<file path="config.mk">
export PLATFORM = asap7
export DESIGN_NAME = prog_loader
export DESIGN_NICKNAME = d
export VERILOG_FILES = /design/src/rtl/prog_loader.sv
export SDC_FILE = /design/constraint.sdc
export NUM_CORES = 1
export LEC_CHECK = 0
export BUFFER_PORTS_ARGS = -buffer_cell BUFx2_ASAP7_75t_R
export CAP_MARGIN = 10
export CORE_UTILIZATION = 45
export CORNER = TC
export CTS_BUF_LIST = BUFx8_ASAP7_75t_R
export CTS_CLUSTER_DIAMETER = 8
export DETAILED_ROUTE_END_ITERATION = 10
export GPL_ROUTABILITY_DRIVEN = 0
export HOLD_SLACK_MARGIN = 2.0
export SYNTH_ARGS = -nofsm -noshare
export SYNTH_HDL_FRONTEND = slang
export SYNTH_SLANG_ARGS = --single-unit
export TNS_END_PERCENT = 30
</file>
<file path="constraint.sdc">
# times in ps, capacitances in fF
create_clock -name clk_i -period 560 [get_ports clk_i]
set_input_delay 28 -clock clk_i [delete_from_list [all_inputs] [get_ports clk_i]]
set_output_delay 28 -clock clk_i [all_outputs]
set_load 0.5 [all_outputs]
</file>
<file path="src/rtl/prog_loader.sv">
// Program-memory loader: parses SYNC/LEN/DATA/CSUM frames from a byte stream,
// writes the image into program memory and releases CPU reset on a good checksum.
module prog_loader #(
  parameter int                ADDR_W    = 5,
  parameter int                DATA_W    = 8,
  parameter logic [DATA_W-1:0] SYNC_BYTE = 8'hA5,
  parameter int                TIMEOUT   = 255
) (
  input  logic              clk_i,
  input  logic              rst_i,
  input  logic [DATA_W-1:0] rx_data_i,
  input  logic              rx_valid_i,
  output logic              rx_ready_o,
  output logic              pm_wen_o,
  output logic [ADDR_W-1:0] pm_addr_o,
  output logic [DATA_W-1:0] pm_data_o,
  output logic              cpu_rst_o,
  output logic              busy_o,
  output logic              done_o,
  output logic [1:0]        err_o
);

  localparam int CW = $clog2(TIMEOUT + 1);
  localparam int IW = ADDR_W + 1;
  localparam logic [DATA_W:0] MAX_LEN = (DATA_W+1)'(2**ADDR_W);

  localparam logic [1:0] E_NONE = 2'b00;
  localparam logic [1:0] E_LEN  = 2'b01;
  localparam logic [1:0] E_CSUM = 2'b10;
  localparam logic [1:0] E_TMO  = 2'b11;

  typedef enum logic [2:0] {
    S_IDLE,
    S_LEN,
    S_DATA,
    S_CSUM,
    S_DONE,
    S_ERR
  } state_t;

  state_t            state;
  state_t            nxt;
  logic [1:0]        err_n;
  logic [IW-1:0]     len_q;
  logic [IW-1:0]     idx_q;
  logic [DATA_W-1:0] sum_q;
  logic [CW-1:0]     tmo_q;

  logic              take;
  logic              is_sync;
  logic              in_frame;
  logic              tmo_hit;
  logic              len_ok;
  logic              last_data;
  logic [DATA_W:0]   len_ext;
  logic [DATA_W-1:0] csum_chk;

  assign take      = rx_valid_i & rx_ready_o;
  assign is_sync   = (rx_data_i == SYNC_BYTE);
  assign in_frame  = (state == S_LEN) ||
                     (state == S_DATA) ||
                     (state == S_CSUM);
  // accept wins over an expiring counter
  assign tmo_hit   = !take &&
                     (tmo_q == CW'(TIMEOUT - 1));
  assign len_ext   = {1'b0, rx_data_i};
  assign len_ok    = (len_ext != '0) &&
                     (len_ext <= MAX_LEN);
  assign last_data = (idx_q == len_q - 1'b1);
  assign csum_chk  = sum_q + rx_data_i;

  always_ff @(posedge clk_i or posedge rst_i) begin
    if (rst_i) begin
      state <= S_IDLE;
    end else begin
      state <= nxt;
    end
  end

  always_comb begin
    nxt   = state;
    err_n = err_o;
    unique case (state)
      S_IDLE: begin
        if (take && is_sync) begin
          nxt   = S_LEN;
          err_n = E_NONE;
        end
      end
      S_LEN: begin
        if (take) begin
          if (len_ok) begin
            nxt = S_DATA;
          end else begin
            nxt   = S_ERR;
            err_n = E_LEN;
          end
        end else if (tmo_hit) begin
          nxt   = S_ERR;
          err_n = E_TMO;
        end
      end
      S_DATA: begin
        if (take) begin
          if (last_data) begin
            nxt = S_CSUM;
          end
        end else if (tmo_hit) begin
          nxt   = S_ERR;
          err_n = E_TMO;
        end
      end
      S_CSUM: begin
        if (take) begin
          if (csum_chk == '0) begin
            nxt = S_DONE;
          end else begin
            nxt   = S_ERR;
            err_n = E_CSUM;
          end
        end else if (tmo_hit) begin
          nxt   = S_ERR;
          err_n = E_TMO;
        end
      end
      S_DONE: begin
        nxt = S_IDLE;
      end
      S_ERR: begin
        if (take && is_sync) begin
          nxt   = S_LEN;
          err_n = E_NONE;
        end
      end
      default: begin
        nxt = S_IDLE;
      end
    endcase
  end

  always_ff @(posedge clk_i or posedge rst_i) begin
    if (rst_i) begin
      rx_ready_o <= 1'b1;
      busy_o     <= 1'b0;
      done_o     <= 1'b0;
      err_o      <= E_NONE;
      cpu_rst_o  <= 1'b1;
    end else begin
      rx_ready_o <= (nxt != S_DONE);
      busy_o     <= (nxt == S_LEN) ||
                    (nxt == S_DATA) ||
                    (nxt == S_CSUM);
      done_o     <= (nxt == S_DONE);
      err_o      <= err_n;
      if (nxt == S_DONE) begin
        cpu_rst_o <= 1'b0;
      end else if (nxt == S_LEN && !in_frame) begin
        cpu_rst_o <= 1'b1;
      end
    end
  end

  always_ff @(posedge clk_i or posedge rst_i) begin
    if (rst_i) begin
      pm_wen_o  <= 1'b0;
      pm_addr_o <= '0;
      pm_data_o <= '0;
      len_q     <= '0;
      idx_q     <= '0;
      sum_q     <= '0;
    end else begin
      pm_wen_o <= (state == S_DATA) && take;
      if (state == S_LEN && take) begin
        len_q <= rx_data_i[IW-1:0];
        idx_q <= '0;
        sum_q <= '0;
      end
      if (state == S_DATA && take) begin
        pm_addr_o <= idx_q[ADDR_W-1:0];
        pm_data_o <= rx_data_i;
        idx_q     <= idx_q + 1'b1;
        sum_q     <= csum_chk;
      end
    end
  end

  always_ff @(posedge clk_i or posedge rst_i) begin
    if (rst_i) begin
      tmo_q <= '0;
    end else if (!in_frame || take) begin
      tmo_q <= '0;
    end else begin
      tmo_q <= tmo_q + 1'b1;
    end
  end

endmodule

</file>
=== Word-level counts from Yosys, hierarchy flattened ===
Cells that the tools add are included.

* Register bits after elaboration: 51
* Bits of input ports: 11
* Output and inout bits: 20
* Word-level logic and storage cells: 80

* $add $sub $neg: 4
* $lt $le $gt $ge: 1
* Eq/ne operators: 16
* Multiplexer cells: 24
* Bitwise operators: 1
* Reduce and logical (&&, ||, !) cells: 21

{| class="wikitable"
|+ Operators with widths
! kind !! count
|-
| two-way mux 8 bit || 3
|-
| two-way mux 3 bit || 7
|-
| == test 8 bit (second input constant) || 2
|-
| two-way mux 2 bit || 7
|-
| == test 3 x 2 -> 1 bit (second input constant) || 4
|-
| two-way mux 6 bit || 2
|-
| case mux 3 bit (4 select lines) || 1
|-
| inequality test 3 bit (second input constant) || 3
|-
| nonzero test 9 bit || 1
|-
| adder 8 x 1 -> 8 bit (second input constant) || 1
|-
| adder 8 bit || 1
|-
| <= comparator 8 x 6 -> 1 bit (second input constant) || 1
|-
| logical NOT 8 bit || 1
|-
| case mux 2 bit (4 select lines) || 1
|-
| adder 6 x 1 -> 6 bit (second input constant) || 1
|-
| == test 3 x 1 -> 1 bit (second input constant) || 2
|-
| == test 3 bit (second input constant) || 2
|-
| == test 6 bit || 1
|-
| logical AND 1 bit || 6
|-
| subtractor 6 x 1 -> 6 bit (second input constant) || 1
|-
| logical OR 1 bit || 5
|-
| AND reduction 5 bit || 1
|-
| nonzero test 2 bit || 2
|-
| nonzero test 4 bit || 1
|-
| other kinds (7) || 10
|}

=== Longest topological paths before layout ===
Gate-level depths: netlist (run 1).

* Depth after elaboration: 10
* Depth in mapped cells: 12
* Gate-level depth less buffers: 11

=== Worst setup path before layout (run 1) ===
Ideal clock, no wire load.

* Kind: register -> register
* Start: reg sum_q[0]
* End: reg err_o[1]
* Setup time: 22.6 ps
* Arrival: 350.3 ps
* Data required time: 537.4 ps
* Slack: 187.1 ps
* Cell stages (with the launch flop): 13
* Path buffers: 1
* Period minus slack after synthesis: 372.9 ps
* Cell sequence: DFFASRHQNx1 INVx1 AND2x2 FAx1 NOR2x1 AO221x1 NAND3x1 AO21x1 AOI211x1 AND4x2 BUFx6f OR2x6 OAI21x1

* Longest elaborated chain between the ends: 4

{| class="wikitable"
|+ Ends and longest elaborated chain
! item !! RTL line !! source
|-
| from (decl) || 46 || <nowiki>logic [DATA_W-1:0] sum_q;</nowiki>
|-
| from (signal assigned) || 182 || <nowiki>sum_q <= csum_chk;</nowiki>
|-
| adder 8 bit || 70 || <nowiki>assign csum_chk = sum_q + rx_data_i;</nowiki>
|-
| logical NOT 8 bit || 115 || <nowiki>if (csum_chk == '0) begin</nowiki>
|-
| inequality test 3 bit (no source line) || - ||
|-
| AND reduction 5 bit (no source line) || - ||
|-
| to (signal assigned) || 154 || <nowiki>err_o <= err_n;</nowiki>
|-
| to (decl) || 20 || <nowiki>output logic [1:0] err_o</nowiki>
|}

No other way between the ends.
A chain may end at the register's enable or synchronous reset.

=== Worst setup path in the final report (run 1) ===
* Start: reg state[2]
* End: reg idx_q[5]

* Longest elaborated chain between the ends: 3
* Elaborated cells between the ends (all ways): 6
* Those cells by class: 2 x eq/ne; 1 x mux; 3 x reduce/logical

{| class="wikitable"
|+ Ends and longest elaborated chain
! item !! RTL line !! source
|-
| from (decl) || 41 || <nowiki>state_t state;</nowiki>
|-
| from (signal assigned) || 76 || <nowiki>state <= nxt;</nowiki>
|-
| == test 3 x 2 -> 1 bit / == test 3 x 1 -> 1 bit (equally long branches) || 178, 173 ||
|-
| logical AND 1 bit, on equally long branches || 178, 173 ||
|-
| two-way mux 6 bit / nonzero test 2 bit (equally long branches) || - ||
|-
| to (signal assigned) || 181 || <nowiki>idx_q <= idx_q + 1'b1;</nowiki>
|-
| to (decl) || 45 || <nowiki>logic [IW-1:0] idx_q;</nowiki>
|}

Parallel ways exist; a longest one is shown, timed or not.

==> results of run 1 <==
state kept, by name, indices dropped and copies added, names as in the netlist:
signal	count
busy_o	1
cpu_rst_o	1
done_o	1
err_o	2
idx_q	6
len_q	6
pm_addr_o	5
pm_data_o	8
pm_wen_o	1
rx_ready_o	1
state	3
sum_q	8
tmo_q	8
stage by stage:
step,instance area [um2],hold slack [ps],util
2_1_floorplan,50.3,46.2,-
4_1_cts,54.5,16.4,0.532
5_1_grt,54.5,16.7,0.532
3_3_place_gp,53.3,63.9,0.520
6_report,54.5,16.1,0.532
3_5_place_dp,53.3,62.8,0.520
cell type report:
cell class	count	area, um2	area share
Multi-Input combinational cell	226	24.8	0.455
Clock inverter	2	0.190	0.00348
Clock buffer	6	1.05	0.0192
Inverter	57	2.51	0.0460
Tap cell	74	2.16	0.0396
Timing Repair Buffer	31	2.27	0.0417
Sequential cell	51	19.3	0.354
Tie cell	51	2.23	0.0409
logic make-up (layout without fill, tap and decap cells):
kind of cell / count (synthesis) / in the layout / synth area share
simple gates: 116 / 116 / 0.230
compound gates: 87 / 87 / 0.208
buf+inv: 74 / 96 / 0.0813
flops: 51 / 51 / 0.402
xor+xnor: 21 / 21 / 0.0706
fa+ha+maj: 2 / 2 / 0.00697
other cells: 1 / 51 / 0.000910
layout by cell type (no fill, tap or decap), types with 5 or more instances in the layout:
cell type | netlist | routed
DFFASRHQNx1 | 51 | 51
NOR2x1 | 9 | 9
OR4x1 | 6 | 6
BUFx2 | 13 | 30
NAND2x1 | 31 | 31
XNOR2x2 | 13 | 13
OA21x2 | 25 | 25
AO22x1 | 5 | 5
BUFx8 | 0 | 6
OR2x2 | 7 | 7
AND3x1 | 23 | 23
INVx1 | 57 | 56
OAI21x1 | 14 | 14
AO21x1 | 21 | 21
AND2x2 | 11 | 11
TIEHIx1 | 1 | 51
OR3x1 | 9 | 9
AND4x1 | 6 | 6
XOR2x2 | 6 | 6
power groups by stage:
stage / sequential [mW] / clock, mW / combinational (mW)
after floorplan: 0.169 / 0 / 0.211
after global placement: 0.183 / 0 / 0.231
after detailed placement: 0.183 / 0 / 0.233
after CTS: 0.181 / 0.0770 / 0.233
after global routing: 0.183 / 0.0798 / 0.246
final: 0.181 / 0.0760 / 0.232
metal layers:
layer | track usage | wire length, um | vias up
M7 | 0 | 0 | -
M6 | 0 | 0 | 0
M5 | 0.0164 | 17 | 0
M4 | 0.0190 | 56 | 20
M3 | 0.141 | 430 | 117
M2 | 0.173 | 361 | 1884
M1 | - | - | 1269
critical path: stages (launching register included):
cell,delay [ps]
DFFASRHQNx1,92
INVx1,28
OR4x1,90
INVx1,30
BUFx3,57
AND3x1,44
NOR3x1,18
AO21x1,25
worst paths after layout:
check / endpoint / slack [ps] / cells after the start
worst max register to register: idx_q[5]$_DFFE_PP0P_ / 163 / 7
worst min register to register: sum_q[7]$_DFFE_PP0P_ / 63 / 1
max in group asynchronous: cpu_rst_o$_DFFE_PP1P_ / 442 / 2
worst max-delay path: idx_q[5]$_DFFE_PP0P_ / 163 / 7
min in group asynchronous: state[1]$_DFF_PP0_ / 28 / 2
worst min-delay path: len_q[5]$_DFFE_PP0P_ / 16 / 2
==> impl_metrics.json, run 1 <==
{
  "status": "finished, final reports clean",
  "synth.avg_cell_area_um2": 0.137,
  "critical_path_arrival_ps": 442,
  "fmax_mhz": 2520,
  "antenna_left": 0,
  "htreeDepth": 2,
  "drc_errors": 0,
  "cts_buffers": 5,
  "drive_gt1_frac": 0.269,
  "ir_drop_mv": 2.60,
  "root_buffer": "BUFx8",
  "path_clk_slew_ps": 20,
  "dpl.cell_count": 490,
  "vias": 3290,
  "ys_async_sr_fraction": 1.00,
  "num_rows": 37,
  "final_max_slew_viol_count": 0,
  "diodes": 0,
  "io_pins": 31,
  "worstPathMaxFanout": 34,
  "synth_cell_types": 41,
  "hold_violations": 0,
  "syn_to_final_growth_pct": 13.4,
  "overflow": 0,
  "finalCritPeriodShare": 0.708,
  "first_pass_iters": 2,
  "leakage_nw": 37.0,
  "syn_area_um2": 48.1,
  "layout.nets": 435,
  "viasPerCell": 6.61,
  "grt_setup_unrepaired": "no",
  "wirelength_um": 866,
  "switchingPower_uw": 183,
  "insertion_delay_ps": 50,
  "finalCriticalPeriod_ps": 397,
  "ys_top_cells_by_area": "DFFASRHQNx1, NAND2x1, OA21x2",
  "clock-sinks": 51,
  "fin_tns_setup_ps": 0,
  "synth_ff_type": "DFFASRHQNx1",
  "grt_pass1_wl_um": 1420,
  "yosysSeqAreaShare": 0.402,
  "fp.dieW_um": 12.3,
  "ctsHoldBuffers": 0,
  "cp-start-kind": "register",
  "synthTopCellsByCount": "INVx1, DFFASRHQNx1, NAND2x1",
  "die_y_um": 12.3,
  "cp-end-kind": "register",
  "core_um2": 102,
  "synth.most_common_cell": "INVx1",
  "yosys_register_bits": 51,
  "synthCells": 352,
  "synth_top_area_cell": "DFFASRHQNx1",
  "worst_slack_ps": 163,
  "start_util": 0.469,
  "clock_skew_ps": 3.59,
  "p_comb_frac": 0.475,
  "p_int_uw": 306,
  "cts_tree": "built",
  "drtIter0Drc": 51,
  "worst_hold_path_type": "in -> reg",
  "cts_setup_buffers": 0,
  "hold_start": "rx_data_i[5]",
  "io_buffers": 30,
  "power.density_nw_per_um2": 8970,
  "required_ps": 605,
  "place_ws_ps": 167,
  "fillCellCount": 559,
  "final_cells": 498,
  "seqPwrFrac": 0.370,
  "p_sw_frac": 0.375,
  "cts-resized-gates": 0,
  "max_cap_violations": 0,
  "grt_pass1_vias": 2997,
  "grt_max_degree": 52,
  "ys_warn_count": 1,
  "hpwlAfterDp_um": 637,
  "routedWlPerCell_um": 1.74,
  "reg2reg_from": "state[2]$_DFF_PP0_",
  "worst_slew_pin_slew_ps": 224,
  "synth_top_area_frac": 0.402,
  "track_usage": 0.0715,
  "critical_path_class": "reg -> reg",
  "slew_headroom": 0.300,
  "cts_buffer_depth": 2,
  "die-area_um2": 152,
  "power_uw": 489,
  "setup_viol": 0,
  "clockPowerShare": 0.155,
  "worstSetupStartpoint": "state[2]$_DFF_PP0_"
}
No activity file was read; power rests on OpenSTA's default activity.
==> run 2, diff against run 1 <==
- PLACE_DENSITY: unset -> 0.67
- clock period: 560 -> 348 ps (I/O delays scaled with it)
==> impl_metrics.json, run 2 (same netlist as run 1, synthesis figures left out) <==
{
  "multi_input_area_um2": 24.8,
  "clock_skew_ps": 3.55,
  "layout.nets": 458,
  "path_clk_slew_ps": 20,
  "final_cell_mix": "INVx1, DFFASRHQNx1, TIEHIx1, NAND2x1, BUFx2",
  "cts_tree": "built",
  "place_ws_ps": -12.6,
  "grt_max_degree": 35,
  "critical_path_class": "reg -> reg",
  "ir_drop_mv": 4.28,
  "status": "finished, violations left",
  "overflow": 0,
  "holdPathStages": 2,
  "drc_errors": 0,
  "diodes": 0,
  "cp-start-kind": "register",
  "drtIter0Drc": 55,
  "reg2reg_from": "sum_q[0]$_DFFE_PP0P_",
  "r2r_cells": 11,
  "regToRegEndpoint": "err_o[1]$_DFFE_PP0P_",
  "hold_start": "rx_data_i[3]",
  "first_pass_iters": 3,
  "htreeDepth": 2,
  "die-area_um2": 152,
  "core_um2": 102,
  "hold_violations": 0,
  "io_buffers": 30,
  "power.density_nw_per_um2": 14500,
  "fin_area_um2": 56.6,
  "power_uw": 822,
  "whs_endpoint": "len_q[3]$_DFFE_PP0P_",
  "num_rows": 37,
  "start_util": 0.469,
  "fmax_mhz": 2750,
  "worstPathMaxFanout": 5,
  "cts_buffer_depth": 2,
  "grt_pass1_vias": 3172,
  "top_regs": "pm_data_o: 8 flops, sum_q: 8 flops, tmo_q: 8 flops",
  "grt_setup_unrepaired": "yes",
  "final_common_cell": "INVx1",
  "die_y_um": 12.3,
  "violations": "negative setup slack",
  "finalCriticalPeriod_ps": 364,
  "hpwlAfterDp_um": 675,
  "cts-resized-gates": 0,
  "hold_slack_ps": 7.35,
  "finalCritPeriodShare": 1.05,
  "viasPerCell": 6.37,
  "root_buffer": "BUFx8",
  "vias": 3319,
  "max_cap_violations": 0,
  "worst_slew_pin_slew_ps": 120,
  "postLayoutCoreUtil": 0.552,
  "regArea_um2": 19.3,
  "drive_gt1_frac": 0.306,
  "setup_viol": 5,
  "track_usage": 0.0736,
  "wirelength_um": 881,
  "worst_hold_path_type": "in -> reg",
  "clock-sinks": 51,
  "cts_buffers": 5,
  "routedWlPerCell_um": 1.69,
  "worst_slack_ps": -15.9,
  "fillCellCount": 579,
  "required_ps": 391,
  "cp-end-kind": "register",
  "dpl.cell_count": 512,
  "grt_pass1_wl_um": 1470,
  "fp.dieW_um": 12.3,
  "leakage_nw": 40.3,
  "slew_headroom": 0.624,
  "insertion_delay_ps": 51,
  "io_pins": 31,
  "fin_tns_setup_ps": -51.6,
  "critical_path_arrival_ps": 407,
  "r2r_slack_ps": -16,
  "syn_to_final_growth_pct": 17.7,
  "dpl_cell_area_um2": 55.3,
  "final_max_slew_viol_count": 0,
  "final_cells": 521,
  "antenna_left": 0
}
==> run 2: cell types whose count changed in the layout (fill, tap and decap cells not counted), sizes merged <==
cell,previous run,this run
BUF,37,60
==> run 2: area by class of cell <==
cell class,count,area share
Multi-Input combinational cell,226,0.438
Sequential cell,51,0.342
Timing Repair Buffer,54,0.0765
Inverter,57,0.0443
Tie cell,51,0.0394
Tap cell,74,0.0381
Clock buffer,6,0.0185
Clock inverter,2,0.00335
==> run 2: how the worst max path moves through the flow <==
stage / endpoint / start / depth (start not counted) / slack, ps
CTS: err_o[1]$_DFFE_PP0P_ / sum_q[0]$_DFFE_PP0P_ / 11 / -14
floorplan: err_o[1]$_DFFE_PP0P_ / sum_q[0]$_DFFE_PP0P_ / 12 / -25
global placement: err_o[1]$_DFFE_PP0P_ / sum_q[0]$_DFFE_PP0P_ / 11 / -5
global route: err_o[1]$_DFFE_PP0P_ / sum_q[0]$_DFFE_PP0P_ / 11 / -31
detailed placement: err_o[0]$_DFFE_PP0P_ / sum_q[0]$_DFFE_PP0P_ / 11 / -13
finish: err_o[1]$_DFFE_PP0P_ / sum_q[0]$_DFFE_PP0P_ / 11 / -16
==> run 2: power breakdown <==
group	internal, mW	switching (mW)	leakage (nW)
Combinational	0.228	0.193	30.3
Sequential	0.230	0.0499	8.38
Clock	0.0620	0.0584	1.66
==> run 2: routing by layer <==
metal | part of all wire | GRT usage | wire, um | vias up
M6 | 0 | 0 | 0 | 0
M3 | 0.51 | 0.157 | 453 | 117
M5 | 0.028 | 0.0205 | 25 | 0
M1 | - | - | - | 1314
M2 | 0.40 | 0.161 | 348 | 1859
M4 | 0.061 | 0.0190 | 54 | 29
M7 | 0 | 0 | 0 | -
==> run 2: critical path: stages (launching register included) <==
cell	delay, ps
DFFASRHQNx1	60
INVx1	14
AND2x2	23
FAx1	40
NOR2x1	25
AO21x1	28
AO221x1	36
NAND3x1	18
AND3x1	30
AND4x2	45
OR2x6	29
OAI21x1	9
==> run 2: what timing repair did <==
item                                   CTS  global route
pin swaps                                2             2
setup buffers                            0             0
setup endpoints to repair                4             6
endpoints found under the hold margin   24             0
hold buffers                             1             0
==> run 3, diff against run 2 <==
- CORE_MARGIN: unset -> 1
- SETUP_SLACK_MARGIN: unset -> 50.0
==> impl_metrics.json, run 3 (same netlist as run 1, synthesis figures left out) <==
{
  "status": "finished, violations left",
  "violations": "negative setup slack",
  "endpoint": "err_o[1]$_DFFE_PP0P_",
  "power_uw": 827,
  "vias": 3336,
  "r2r_cells": 11,
  "worst-path-buf-inv": 1,
  "cts_buffer_depth": 2,
  "setup_viol": 5,
  "viasPerCell": 6.38,
  "worst_slack_ps": -17.7,
  "slowest_stage": "DFFASRHQNx1",
  "required_ps": 391,
  "power.density_nw_per_um2": 14600,
  "multi_input_area_um2": 24.8,
  "slew_headroom": 0.626,
  "first_pass_iters": 3,
  "cp-end-kind": "register",
  "wirelength_um": 885,
  "cp-start-kind": "register",
  "ir_drop_mv": 4.30,
  "num_rows": 37,
  "grt_max_degree": 35,
  "diodes": 0,
  "start_util": 0.469,
  "cts_buffers": 5,
  "clock-sinks": 51,
  "cp_slowest_stage_delay_ps": 60,
  "root_buffer": "BUFx8",
  "io_buffers": 30,
  "critical_path_arrival_ps": 409,
  "die-area_um2": 152,
  "overflow": 0,
  "leakage_nw": 40.9,
  "die_y_um": 12.3,
  "r2r_slack_ps": -18,
  "worst_slew_pin_slew_ps": 120,
  "fp.dieW_um": 12.3,
  "antenna_left": 0,
  "core_um2": 102,
  "drc_errors": 0,
  "htreeDepth": 2,
  "critical_path_class": "reg -> reg",
  "postLayoutCoreUtil": 0.555,
  "worstPathCellList": "INVx1, AND2x2, FAx1, NOR2x1, AO21x1, AO221x1, NAND3x1, AND3x1, AND4x2, OR2x6, OAI21x1",
  "max_cap_violations": 0,
  "io_pins": 31,
  "worstSetupStartpoint": "sum_q[0]$_DFFE_PP0P_",
  "final_cells": 523,
  "track_usage": 0.0736,
  "regToRegEndpoint": "err_o[1]$_DFFE_PP0P_",
  "clock_skew_ps": 3.24,
  "drive_gt1_frac": 0.312,
  "final_cell_mix": "INVx1, DFFASRHQNx1, TIEHIx1, NAND2x1, BUFx2",
  "regArea_um2": 19.3,
  "grt_setup_unrepaired": "yes",
  "grt_pass1_wl_um": 1470,
  "worstPathMaxFanout": 5,
  "routedWlPerCell_um": 1.69,
  "cp_num_cells": 11,
  "layout.nets": 460,
  "finalCriticalPeriod_ps": 366,
  "path_clk_slew_ps": 20,
  "hpwlAfterDp_um": 675,
  "reg2reg_from": "sum_q[0]$_DFFE_PP0P_",
  "hold_slack_ps": 6.90,
  "fmax_mhz": 2730,
  "fillCellCount": 576,
  "cts_tree": "built",
  "drtIter0Drc": 79,
  "dpl.cell_count": 512,
  "fin_tns_setup_ps": -60.7,
  "worst_path_dominant_cell_family": "simple AND/OR/NAND/NOR gates",
  "top_regs": "pm_data_o: 8 flops, sum_q: 8 flops, tmo_q: 8 flops",
  "worst_hold_path_type": "in -> reg",
  "final_common_cell": "INVx1",
  "insertion_delay_ps": 50,
  "syn_to_final_growth_pct": 18.2,
  "final_max_slew_viol_count": 0,
  "finalCritPeriodShare": 1.05,
  "grt_pass1_vias": 3173,
  "hold_violations": 0
}
run 3: worst min path at each step:
stage            startpoint              endpoint  cells after the start
3_5_place_dp          rst_i    tmo_q[3]$_DFF_PP0_                      2
5_1_grt        rx_data_i[3]  len_q[3]$_DFFE_PP0P_                      2
3_3_place_gp          rst_i    tmo_q[3]$_DFF_PP0_                      2
2_1_floorplan  rx_data_i[0]  sum_q[0]$_DFFE_PP0P_                      2
4_1_cts        rx_data_i[3]  len_q[3]$_DFFE_PP0P_                      2
6_report       rx_data_i[3]  len_q[3]$_DFFE_PP0P_                      2
run 3: power breakdown:
| group | total, mW | switching [mW] | internal, mW |
|---|---|---|---|
| combinational | 0.426 | 0.194 | 0.232 |
| clock | 0.121 | 0.0588 | 0.0621 |
| sequential | 0.280 | 0.0498 | 0.230 |
run 3: area by class of cell:
| type | count | share of cell area |
|---|---|---|
| inverter | 57 | 0.0444 |
| multi-input combinational | 226 | 0.436 |
| clock inverter | 2 | 0.00333 |
| tie | 51 | 0.0392 |
| sequential | 51 | 0.340 |
| tap | 74 | 0.0380 |
| timing repair buffer | 56 | 0.0803 |
| clock buffer | 6 | 0.0185 |
run 3: per-layer routing:
| layer | global-route usage | vias up | routed length [um] |
|---|---|---|---|
| M2 | 0.161 | 1866 | 352 |
| M6 | 0 | 0 | 0 |
| M3 | 0.157 | 125 | 455 |
| M1 | - | 1318 | - |
| M5 | 0.0205 | 0 | 25 |
| M4 | 0.0190 | 27 | 51 |
| M7 | 0 | - | 0 |
run 3: stage by stage:
step / setup WS (ps) / instance area [um2]
after floorplan: -24.9 / 50.3
after global placement: -5.20 / 55.3
final: -17.7 / 56.8
after global routing: -29.5 / 56.8
after detailed placement: -12.6 / 55.3
after CTS: -13.9 / 56.6
run 3: worst register-to-register path, stage by stage, from the launching register on:
cell and delay [ps]:
DFFASRHQNx1 60, INVx1 14, AND2x2 23, FAx1 40, NOR2x1 26, AO21x1 28
AO221x1 36, NAND3x1 18, AND3x1 30, AND4x2 45, OR2x6 29, OAI21x1 9
run 3: repair_timing:
item,CTS,global route
setup buffers,0,2
hold buffers,1,0
endpoints found under the setup margin,10,14
hold endpoints to repair,24,0
gates resized for setup,0,3
pin swaps,5,1
